## config.mk

```make
export PLATFORM = ihp-sg13g2
export DESIGN_NAME = reg_dump
export DESIGN_NICKNAME = d
export VERILOG_FILES = /design/src/rtl/mips_pkg.sv /design/src/rtl/reg_dump.sv
export SDC_FILE = /design/constraint.sdc
export NUM_CORES = 1
export LEC_CHECK = 0
export BUFFER_PORTS_ARGS = -buffer_cell sg13g2_buf_2
export CORE_UTILIZATION = 53
export DETAILED_ROUTE_END_ITERATION = 8
export PLACE_DENSITY_LB_ADDON = 0.1
export SLEW_MARGIN = 20
export SYNTH_ARGS = -nofsm -noshare
export SYNTH_HDL_FRONTEND = slang
export SYNTH_SLANG_ARGS = --single-unit
```

## constraint.sdc

```tcl
create_clock -name clk -period 2.9 [get_ports clk]
set_input_delay 0.58 -clock clk [delete_from_list [all_inputs] [get_ports clk]]
set_output_delay 0.58 -clock clk [all_outputs]
set_load 0.02 [all_outputs]
```

## src/rtl/mips_pkg.sv

```systemverilog
// Shared MIPS definitions: register-bank geometry and the debug dump FSM encoding.
package mips_pkg;

  localparam int unsigned MIPS_NREGS = 32;
  localparam int unsigned MIPS_AW    = 5;
  localparam int unsigned MIPS_DW    = 32;

  typedef enum logic [1:0] {
    IDLE,
    READ,
    SEND,
    DONE
  } dump_state_t;

endpackage

```

## src/rtl/reg_dump.sv

```systemverilog
// Walks every register through the bank's spare read port and streams (index, data) words
// over a valid/ready handshake, holding off register writes while the walk is in progress.
module reg_dump
  import mips_pkg::*;
#(
  parameter int unsigned NREGS = MIPS_NREGS,
  parameter int unsigned AW    = MIPS_AW,
  parameter int unsigned DW    = MIPS_DW
) (
  input  logic          clk,
  input  logic          rst,
  input  logic          start,
  output logic [AW-1:0] ra,
  input  logic [DW-1:0] rd,
  output logic          out_valid,
  input  logic          out_ready,
  output logic [DW-1:0] out_data,
  output logic [AW-1:0] out_idx,
  output logic          busy,
  output logic          hold_wr,
  output logic          done
);

  localparam logic [AW-1:0] LAST_IDX = AW'(NREGS - 1);

  dump_state_t   state;
  logic [AW-1:0] idx;

  assign busy    = (state != IDLE);
  assign hold_wr = busy;

  always_ff @(posedge clk or posedge rst) begin
    if (rst) begin
      state     <= IDLE;
      idx       <= '0;
      ra        <= '0;
      out_data  <= '0;
      out_idx   <= '0;
      out_valid <= 1'b0;
      done      <= 1'b0;
    end else begin
      unique case (state)
        IDLE: begin
          if (start) begin
            idx   <= '0;
            ra    <= '0;
            state <= READ;
          end
        end
        READ: begin
          // The bank read is combinational, so rd already reflects ra this cycle.
          out_data  <= rd;
          out_idx   <= idx;
          out_valid <= 1'b1;
          state     <= SEND;
        end
        SEND: begin
          if (out_valid && out_ready) begin
            out_valid <= 1'b0;
            if (idx == LAST_IDX) begin
              done  <= 1'b1;
              state <= DONE;
            end else begin
              idx   <= idx + 1'b1;
              ra    <= idx + 1'b1;
              state <= READ;
            end
          end
        end
        DONE: begin
          done  <= 1'b0;
          state <= IDLE;
        end
        default: state <= IDLE;
      endcase
    end
  end

endmodule

```

==> results of run 1 <==
critical path, cell delays in order (launching register included):
cell,delay [ns]
dfrbpq_1,0.27
nor2b_2,0.27
buf_1,0.21
buf_1,0.21
buf_1,0.25
mux2_1,0.21
flip-flops by register name (all words and copies together) (netlist names):
name,cells
out_data,32
done,1
out_valid,1
out_idx,5
idx,5
state,2
through the flow:
stage / worst slack (ns) / hold slack (ns) / instance area [um2]
floorplan: 1.309 / 0.3334 / 3478
global placement: 1.288 / 0.2971 / 4168
detailed placement: 1.226 / 0.3040 / 4168
CTS: 1.335 / 0.3158 / 4309
global route: 1.222 / 0.3315 / 4309
finish: 1.357 / 0.3081 / 4309
cells by family (layout without fill, tap and decap cells):
family                 count (synthesis)  in the layout  share of synthesized area [%]
flip-flops                            46             46                          64.79
multiplexers                          39             39                          20.34
buffers and inverters                 11            109                          4.591
AND/OR/NAND/NOR                       24             24                          6.573
AO/OA/AOI/OAI                         13             13                          3.703
power by group through the flow:
stage	Clock, mW	Combinational [mW]	Sequential (mW)
floorplan	0	0.380	1.44
global placement	0	0.728	1.31
detailed placement	0	0.741	1.32
CTS	0.253	0.744	1.31
global route	0.275	0.787	1.33
finish	0.244	0.728	1.31
synth_stat cells:
| cell | n | area [um2] |
|---|---|---|
| mux2_1 | 39 | 707.6 |
| nor3_1 | 2 | 18.14 |
| nand2_1 | 5 | 36.29 |
| nand4_1 | 1 | 10.89 |
| buf_1 | 1 | 7.258 |
| nor2b_1 | 1 | 9.072 |
| a21oi_1 | 4 | 36.29 |
| dfrbpq_1 | 46 | 2253 |
| inv_1 | 5 | 27.22 |
| buf_16 | 1 | 45.36 |
| buf_8 | 3 | 70.76 |
| nand3_1 | 3 | 27.22 |
| nor2b_2 | 2 | 25.40 |
| nand2b_1 | 2 | 18.14 |
| nor2_1 | 4 | 29.03 |
| buf_2 | 1 | 9.072 |
| and2_1 | 1 | 9.072 |
| a21oi_2 | 1 | 14.52 |
| and4_1 | 1 | 14.52 |
| o21ai_1 | 6 | 54.43 |
| nand2b_2 | 1 | 14.52 |
| nor3_2 | 1 | 16.33 |
| a21o_1 | 1 | 12.70 |
| a22oi_1 | 1 | 10.85 |
final cells by class:
class / count / area [um2]
fill: 285 / 2092
sequential: 46 / 2253
clock buffer: 9 / 130.6
multi-input combinational: 76 / 1065
clock inverter: 2 / 10.89
timing repair buffer: 93 / 821.9
inverter: 5 / 27.22
placed cells by master, fill, tap and decap left out, drive strengths merged:
| master | n |
|---|---|
| buf | 102 |
| dfrbpq | 46 |
| mux2 | 39 |
| inv | 7 |
| o21ai | 6 |
| nand2 | 5 |
| a21oi | 5 |
| nor2 | 4 |
| nand3 | 3 |
| nor2b | 3 |
| nand2b | 3 |
| nor3 | 3 |
| a22oi | 1 |
| a21o | 1 |
| nand4 | 1 |
| and2 | 1 |
| and4 | 1 |
layer usage:
layer | track usage [%] | vias to the layer above
Metal5 | 0 | -
Metal4 | 0 | 0
Metal3 | 10.94 | 17
Metal2 | 18.02 | 580
Metal1 | - | 694
worst paths after layout:
kind	start	to	slack (ns)	depth (start not counted)
worst max register to register	state[0]$_DFFE_PP0P_	out_data[7]$_DFFE_PP0P_	1.36	5
max in group asynchronous	rst	out_idx[2]$_DFFE_PP0P_	1.46	5
worst max-delay path	state[0]$_DFFE_PP0P_	out_data[7]$_DFFE_PP0P_	1.36	5
worst min-delay path	done$_DFFE_PP0P_	done$_DFFE_PP0P_	0.31	2
min in group asynchronous	rst	out_data[24]$_DFFE_PP0P_	0.71	2
worst min register to register	done$_DFFE_PP0P_	done$_DFFE_PP0P_	0.31	2
==> flow_metrics.tcl, run 1 <==
set metrics [dict create \
    maxCapViolations 0 \
    clk_pin_slew_ns 0.04 \
    hp-class "flop to flop" \
    drtIter0Drc 62 \
    worst_ep_required_time_ns 3.00 \
    fin_crit_ns 1.543 \
    die_y_um 116.0 \
    peakVddDrop_v 0.003954 \
    synth_seq_cells 46 \
    setup_viol 0 \
    netlist_area_mm2 0.003478 \
    stdcell_count 231 \
    worstMarginPinSlew_ns 0.2260 \
    fmax_mhz 647.9 \
    dp.cells 220 \
    syn_to_final_growth_pct 23.89 \
    numCtsBuffers 9 \
    grt_pass1_wl_um 10250 \
    wl_per_cell_um 28.36 \
    status "complete, no violations" \
    fin_skew_ns 0.003079 \
    max_slew_margin_pct 90.99 \
    power_frac_comb_pct 32.0 \
    cts_hold_buf 0 \
    antenna_left 0 \
    grt_pass1_vias 1474 \
    overflow 0 \
    dr.pass1.iters 4 \
    syn_inst 133 \
    cp.arrival_ns 1.64 \
    cp-end-kind "flop" \
    p_switching_mw 0.5803 \
    cts_htree_levels 3 \
    cts_setup_buffers 0 \
    ys.warnings.count 1 \
    dieArea_mm2 0.01346 \
    drive_gt1_share_pct 41.13 \
    hpwl_um 5395 \
    cts_sinks 46 \
    hold_violations 0 \
    wl_metal4_um 124 \
    p_seq_share_pct 57.4 \
    setup_tns_ns 0 \
    cts-root-buf "buf_4" \
    clockPowerShare_pct 10.7 \
    dr_wl_metal3_um 3037 \
    startpoint_type "flop" \
    ioPinCount 82 \
    grt_max_degree 9 \
    core_mm2 0.006401 \
    io_buffers 81 \
    final_util_pct 67.32 \
    antenna_found_initial 0 \
    clockBufferDepth 2 \
    cp_max_fo 8 \
    nWellTaps 0 \
    drv_fanout 0 \
    initial_utilization_pct 54.34 \
    drv_slew 0 \
    rsz0062_at_grt "false" \
    cts_tree "done" \
    power_leakage_nw 162.6 \
    crit_type "flop to flop" \
    yosysSeqAreaShare_pct 64.79 \
    worstSkewPairLatency_ns 0.22 \
    route.detailed.drc 0 \
    synth_nets 169 \
    p_per_area_mw_per_mm2 529.0 \
    top_layer_used "Metal4" \
    place_congestion 0.5868 \
    num_antenna_cells 0 \
    power_switching_share_pct 25.46 \
    metal2_length_um 3390 \
    avgSynthCellArea_um2 26.15 \
    p_total_mw 2.279 \
    fin_nets 267 \
    fp-row-count 21 \
    grt_usage_pct 7.010 \
    routed_via_density 5.589 \
    cts_resized 0 \
    fin_crit_sh_pct 53.22 \
    vias 1291 \
    chipWidth_um 116.0 \
    p_int_mw 1.699 \
    synth_cell_type_count 24 \
    routed_wl_um 6552 \
]
Note: power is estimated with default switching activity, not from simulation.
==> run 2: changes to the inputs <==
--- a/config.mk
+++ b/config.mk
@@ -5,8 +5,9 @@
 export SDC_FILE = /design/constraint.sdc
 export NUM_CORES = 1
 export LEC_CHECK = 0
+export ABC_AREA = 1
 export BUFFER_PORTS_ARGS = -buffer_cell sg13g2_buf_2
-export CORE_UTILIZATION = 53
+export CORE_UTILIZATION = 49
 export DETAILED_ROUTE_END_ITERATION = 8
 export PLACE_DENSITY_LB_ADDON = 0.1
 export SLEW_MARGIN = 20
==> constraint.sdc (replaced) <==
create_clock -name clk -period 1.6 [get_ports clk]
set_input_delay 0.32 -clock clk [delete_from_list [all_inputs] [get_ports clk]]
set_output_delay 0.32 -clock clk [all_outputs]
set_load 0.02 [all_outputs]
==> run 2 against run 1 <==
Fmax is 38% higher. Sequential cell count stayed put. Die area is 3.9% higher. Via count is 5.6% higher. First-iteration DRC count is 53% higher. Setup slack worse by 0.88 ns. Clock power is 83% higher. Wire length is 0.17% higher. Worst hold slack worse by 0.022 ns. Largest cell class unchanged.
==> flow_metrics.tcl, run 2 <==
set metrics [dict create \
    synth_common_cells "dfrbpq_1, mux2_1, nand2_1" \
    grt_usage_pct 6.638 \
    cp.arrival_ns 1.22 \
    cp-end-kind "flop" \
    ioPinCount 82 \
    cts-root-buf "buf_4" \
    fin_nets 284 \
    clk_pin_slew_ns 0.05 \
    cts_setup_buffers 0 \
    muxShareOfSynthArea_pct 18.22 \
    hpwl_um 5437 \
    setup_tns_ns 0 \
    peakVddDrop_v 0.01744 \
    worstMarginPinSlew_ns 0.2643 \
    grt_pass1_vias 1481 \
    chipWidth_um 118.3 \
    die_y_um 118.3 \
    route.detailed.drc 0 \
    initial_utilization_pct 51.83 \
    fin_skew_ns 0.005589 \
    power_leakage_nw 165.9 \
    mostFrequentLayoutCells "buf_2, dfrbpq_1, mux2_1" \
    synth_xor_area_share_pct 0 \
    yosysMostFrequentCell "dfrbpq_1" \
    avgSynthCellArea_um2 23.42 \
    worstSkewPairLatency_ns 0.22 \
    core_mm2 0.006554 \
    yosysSeqAreaShare_pct 66.35 \
    routed_via_density 5.496 \
    cp_max_fo 7 \
    setup_ws_ns 0.4796 \
    fp-row-count 21 \
    final_common_cell "buf_2" \
    fmax_mhz 892.6 \
    yosysTopAreaCellShare_pct 66.35 \
    drive_gt1_share_pct 40.73 \
    routed_wl_um 6563 \
    cts_sinks 46 \
    maxCapViolations 0 \
    slowest_stage "dfrbpq_1" \
    grt_max_degree 9 \
    syn_inst 145 \
    worst_ep_required_time_ns 1.70 \
    synthSimpleGateAreaFrac_pct 10.90 \
    drv_fanout 0 \
    synth_cell_type_count 18 \
    worstPathCellList "nand2_2, nor3_2, nand3_1, nand2_2, nand2_1, nand2_1" \
    nFillCells 314 \
    netlist_area_mm2 0.003397 \
    hp-class "input pin to flop" \
    reg.largest.list "out_data: 32 flops, idx: 5 flops, out_idx: 5 flops" \
    syn_to_final_growth_pct 28.21 \
    vias 1363 \
    synth_nets 181 \
    crit_type "flop to flop" \
    synth_comb_area_leader "multiplexers" \
    synth_area_leaders "dfrbpq_1, mux2_1, nand2_1, nand3_1, nor2_1" \
    cts_resized 0 \
    max_slew_margin_pct 89.46 \
    place_ws_ns 0.5240 \
    status "complete, no violations" \
    nWellTaps 0 \
    largest_reg_flops 32 \
    top_register "out_data" \
    drtIter0Drc 95 \
    p_per_area_mw_per_mm2 957.2 \
    fin_crit_ns 1.120 \
    numCtsBuffers 9 \
    postPlaceCellArea_mm2 0.004213 \
    antenna_left 0 \
    cts_tree "done" \
    critPathMaxStageDelay_ns 0.27 \
    drv_slew 0 \
    place_congestion 0.4922 \
    cts_hold_buf 0 \
    grt_pass1_wl_um 10060 \
    synth_seq_cells 46 \
    r2r_slack_ns 0.48 \
    num_antenna_cells 0 \
    dieArea_mm2 0.01398 \
    synth_top_flop_cell "dfrbpq_1" \
    overflow 0 \
    hold_violations 0 \
    design_area_mm2 0.004355 \
    wl_per_cell_um 26.46 \
    clockBufferDepth 2 \
    dr.pass1.iters 4 \
    synth_top_cell_by_area "dfrbpq_1" \
    antenna_found_initial 0 \
    startpoint_type "flop" \
    setup_viol 0 \
    finalHoldWorstSlack_ns 0.2864 \
    rsz0062_at_grt "false" \
    fin_crit_sh_pct 70.02 \
    synth_compound_area_share_pct 1.603 \
    cts_htree_levels 3 \
    ys.warnings.count 1 \
    io_buffers 81 \
]
[run 2: cell types whose count changed in the layout (fill, tap and decap cells not counted), sizes merged, moves of 2 or more]
cell and change:
nand2 +17, nand3 +6, inv +5, mux2 -5, buf +4, nor2 +3
o21ai -3, a21oi -2, nand2b -2, nor2b -2
[run 2: worst max-delay path: cells and delay by family, from the launching register on]
kind	cells	cell delay, ns
DFF	1	0.27
and+or+nand+nor	6	0.74
[run 2: worst paths after layout]
| kind | startpoint | endpoint | cells past startpoint |
|---|---|---|---|
| setup / recovery | idx[0]$_DFFE_PP0P_ | idx[0]$_DFFE_PP0P_ | 6 |
| hold / removal | rd[10] | out_data[10]$_DFFE_PP0P_ | 2 |
| setup reg to reg | idx[0]$_DFFE_PP0P_ | idx[0]$_DFFE_PP0P_ | 6 |
| hold reg to reg | out_idx[4]$_DFFE_PP0P_ | out_idx[4]$_DFFE_PP0P_ | 2 |
| max in group asynchronous | rst | out_data[20]$_DFFE_PP0P_ | 4 |
| min in group asynchronous | rst | out_idx[0]$_DFFE_PP0P_ | 2 |
[run 2: power by group]
group | switching, mW | internal [mW]
combinational | 0.678 | 0.680
sequential | 0.164 | 2.20
clock | 0.236 | 0.210
[run 2: cell families after synthesis]
group / Yosys count
flip-flops: 46
AND/OR/NAND/NOR: 44
AO/OA/AOI/OAI: 6
multiplexers: 34
buffers and inverters: 15
[run 2: stage by stage]
step,power (mW),util (%),std cells
final,4.168,66.45,248
after global routing,4.380,66.45,248
after CTS,4.216,66.45,248
after detailed placement,3.766,64.29,237
after global placement,3.734,64.29,237
after floorplan,3.217,-,145
[run 2: per-layer routing]
| metal | track usage [%] | vias up | wire length, um |
|---|---|---|---|
| Metal1 | - | 728 | - |
| Metal2 | 15.88 | 635 | 3434 |
| Metal3 | 11.22 | 0 | 3129 |
| Metal4 | 0 | 0 | 0 |
| Metal5 | 0 | - | 0 |
[run 2: area by class of cell]
type / count / area (um2) / area share (%)
repair buffers: 97 / 858.2 / 19.71
flip-flops and latches: 46 / 2253 / 51.75
clock inverters: 2 / 10.89 / 0.2500
inverters: 10 / 58.06 / 1.333
multi-input cells: 84 / 1043 / 23.96
clock buffers: 9 / 130.6 / 3.000
==> run 3: changes to the inputs <==
--- a/config.mk
+++ b/config.mk
@@ -5,9 +5,9 @@
 export SDC_FILE = /design/constraint.sdc
 export NUM_CORES = 1
 export LEC_CHECK = 0
-export ABC_AREA = 1
+export ABC_AREA = 0
 export BUFFER_PORTS_ARGS = -buffer_cell sg13g2_buf_2
-export CORE_UTILIZATION = 49
+export CORE_UTILIZATION = 44
 export DETAILED_ROUTE_END_ITERATION = 8
 export PLACE_DENSITY_LB_ADDON = 0.1
 export SLEW_MARGIN = 20
==> constraint.sdc (replaced) <==
create_clock -name clk -period 0.9 [get_ports clk]
set_input_delay 0.18 -clock clk [delete_from_list [all_inputs] [get_ports clk]]
set_output_delay 0.18 -clock clk [all_outputs]
set_load 0.02 [all_outputs]
==> run 3 against run 2 <==
Worst hold slack worse by 0.16 ns. Via count hardly changed. Highest routed layer is now Metal4. Critical endpoint is now hold_wr. Die area up 9.8%. Critical path depth is 2 lower. Sequential share of layout area is 3.4 points lower. Non-clock buffer count up 14. Sequential power is 78% higher. Global-route usage shrank 0.36 points. Combinational power grew 110%. Utilization down 5.6 points.
==> flow_metrics.tcl, run 3 (synthesis gave the netlist of run 1 again) <==
set metrics [dict create \
    fin_nets 285 \
    hold_violations 0 \
    fin_skew_ns 0.004421 \
    p_int_mw 5.879 \
    num_antenna_cells 0 \
    cts_sinks 46 \
    cp_common_cell "buf_8" \
    timing.rr.start "state[0]$_DFFE_PP0P_" \
    final_common_cell "buf_2" \
    clockPowerShare_pct 10.1 \
    cts_tree "done" \
    cp_max_fo 4 \
    worstPathCellList "buf_8, nor2_2, inv_2, buf_8" \
    route.detailed.drc 0 \
    path_buf_inv 3 \
    numCtsBuffers 9 \
    fin_crit_ns 0.8850 \
    grt_max_degree 9 \
    io_buffers 81 \
    p_switching_mw 1.976 \
    drtIter0Drc 68 \
    core_mm2 0.007679 \
    fin_crit_sh_pct 98.34 \
    grt_pass1_vias 1518 \
    antenna_found_initial 0 \
    hp-class "input pin to flop" \
    setup_ws_ns 0.01495 \
    fmax_mhz 1130 \
    antenna_left 0 \
    p_total_mw 7.855 \
    overflow 0 \
    worstHoldStart "start" \
    worstMarginPinSlew_ns 0.2180 \
    reg.largest.list "out_data: 32 flops, idx: 5 flops, out_idx: 5 flops" \
    wl_per_cell_um 27.81 \
    crit_type "flop to primary output" \
    place_congestion 0.5598 \
    drv_fanout 0 \
    slowest_stage "dfrbpq_2" \
    drive_gt1_share_pct 47.79 \
    r2r_slack_ns 0.04 \
    ioPinCount 82 \
    cp-end-kind "primary output" \
    nWellTaps 0 \
    power_leakage_nw 224.5 \
    dp.cells 229 \
    largest_reg_flops 32 \
    chipWidth_um 123.9 \
    top_register "out_data" \
    peakVddDrop_v 0.007819 \
    fp-row-count 23 \
    ff2ff_path_depth 6 \
    die_y_um 123.9 \
    vias 1362 \
    mostFrequentLayoutCells "buf_2, dfrbpq_1, mux2_1" \
    max_slew_margin_pct 91.31 \
    drv_slew 0 \
    status "complete, no violations" \
    grt_usage_pct 6.283 \
    syn_to_final_growth_pct 34.38 \
    path_delay_family "buffers and inverters" \
    clk_pin_slew_ns 0.05 \
    cts_htree_levels 3 \
    stdcell_count 249 \
    clockBufferDepth 2 \
    nFillCells 388 \
    startpoint_type "flop" \
    routed_via_density 5.470 \
    p_seq_share_pct 53.6 \
    setup_viol 0 \
    cp.arrival_ns 0.71 \
    worst_ep_required_time_ns 0.72 \
    power_switching_share_pct 25.16 \
    reg2reg_to "idx[3]$_DFFE_PP0P_" \
    initial_utilization_pct 45.30 \
    grt_pass1_wl_um 10490 \
    dieArea_mm2 0.01535 \
    place_ws_ns 0.04396 \
    maxCapViolations 0 \
    dr.pass1.iters 4 \
    worstSkewPairLatency_ns 0.23 \
    power_frac_comb_pct 36.2 \
    p_per_area_mw_per_mm2 1681 \
    critPathMaxStageDelay_ns 0.20 \
    routed_wl_um 6925 \
    cts-root-buf "buf_4" \
    hpwl_um 5517 \
    min_path_cells 2 \
    min_to "idx[4]$_DFFE_PP0P_" \
    rsz0062_at_grt "true" \
]
-- run 3: layout make-up --
type | instances | area (um2) | share of cell area (%)
sequential | 46 | 2261 | 48.37
timing repair buffer | 111 | 1172 | 25.08
multi-input combinational | 76 | 1069 | 22.86
clock buffer | 9 | 130.6 | 2.795
inverter | 5 | 30.84 | 0.6599
clock inverter | 2 | 10.89 | 0.2329
-- run 3: worst max path at each step --
stage                               startpoint                       end  cells past startpoint
after floorplan           state[0]$_DFFE_PP0P_  out_data[19]$_DFFE_PP0P_                      4
after global placement    state[0]$_DFFE_PP0P_  out_data[27]$_DFFE_PP0P_                      4
after detailed placement  state[0]$_DFFE_PP0P_  out_data[16]$_DFFE_PP0P_                      4
after CTS                 state[0]$_DFFE_PP0P_                   hold_wr                      4
after global routing      state[0]$_DFFE_PP0P_                      busy                      4
final                     state[0]$_DFFE_PP0P_                   hold_wr                      4
-- run 3: timing repair --
| item | 4_1_cts | 5_1_grt |
|---|---|---|
| setup endpoints to repair | 2 | 32 |
| setup buffers | 1 | 8 |
| pin swaps | 1 | 2 |
| hold buffers | 0 | 0 |
| resized for setup | 6 | 9 |
-- run 3: worst register-to-register path: cells and delay by family, from the launching register on --
| family | cells | stage delay, ns |
|---|---|---|
| AOI/OAI and AO/OA | 2 | 0.20 |
| buffers and inverters | 3 | 0.23 |
| DFF | 1 | 0.20 |
| muxes | 1 | 0.12 |
-- run 3: per-layer routing --
layer   wire length [um]  track usage, %
Metal2              3695           15.65
Metal3              3203           10.18
Metal4                27               0
Metal5                 0               0
-- run 3: power by group through the flow --
stage	clock [mW]	sequential, mW	combinational (mW)
floorplan	0	4.65	1.23
global placement	0	4.21	2.59
detailed placement	0	4.24	2.63
CTS	0.826	4.22	2.76
global route	0.906	4.30	3.05
finish	0.797	4.21	2.85
-- run 3: metrics by stage --
step,TNS [ns],hold WS (ns),util (%),cell area [um2]
after global placement,0,0.2953,57.11,4385
final,0,0.1278,60.87,4674
after CTS,0,0.1173,59.71,4585
after global routing,-0.09966,0.1160,60.87,4674
after floorplan,0,0.2593,-,3480
after detailed placement,0,0.2977,57.11,4385
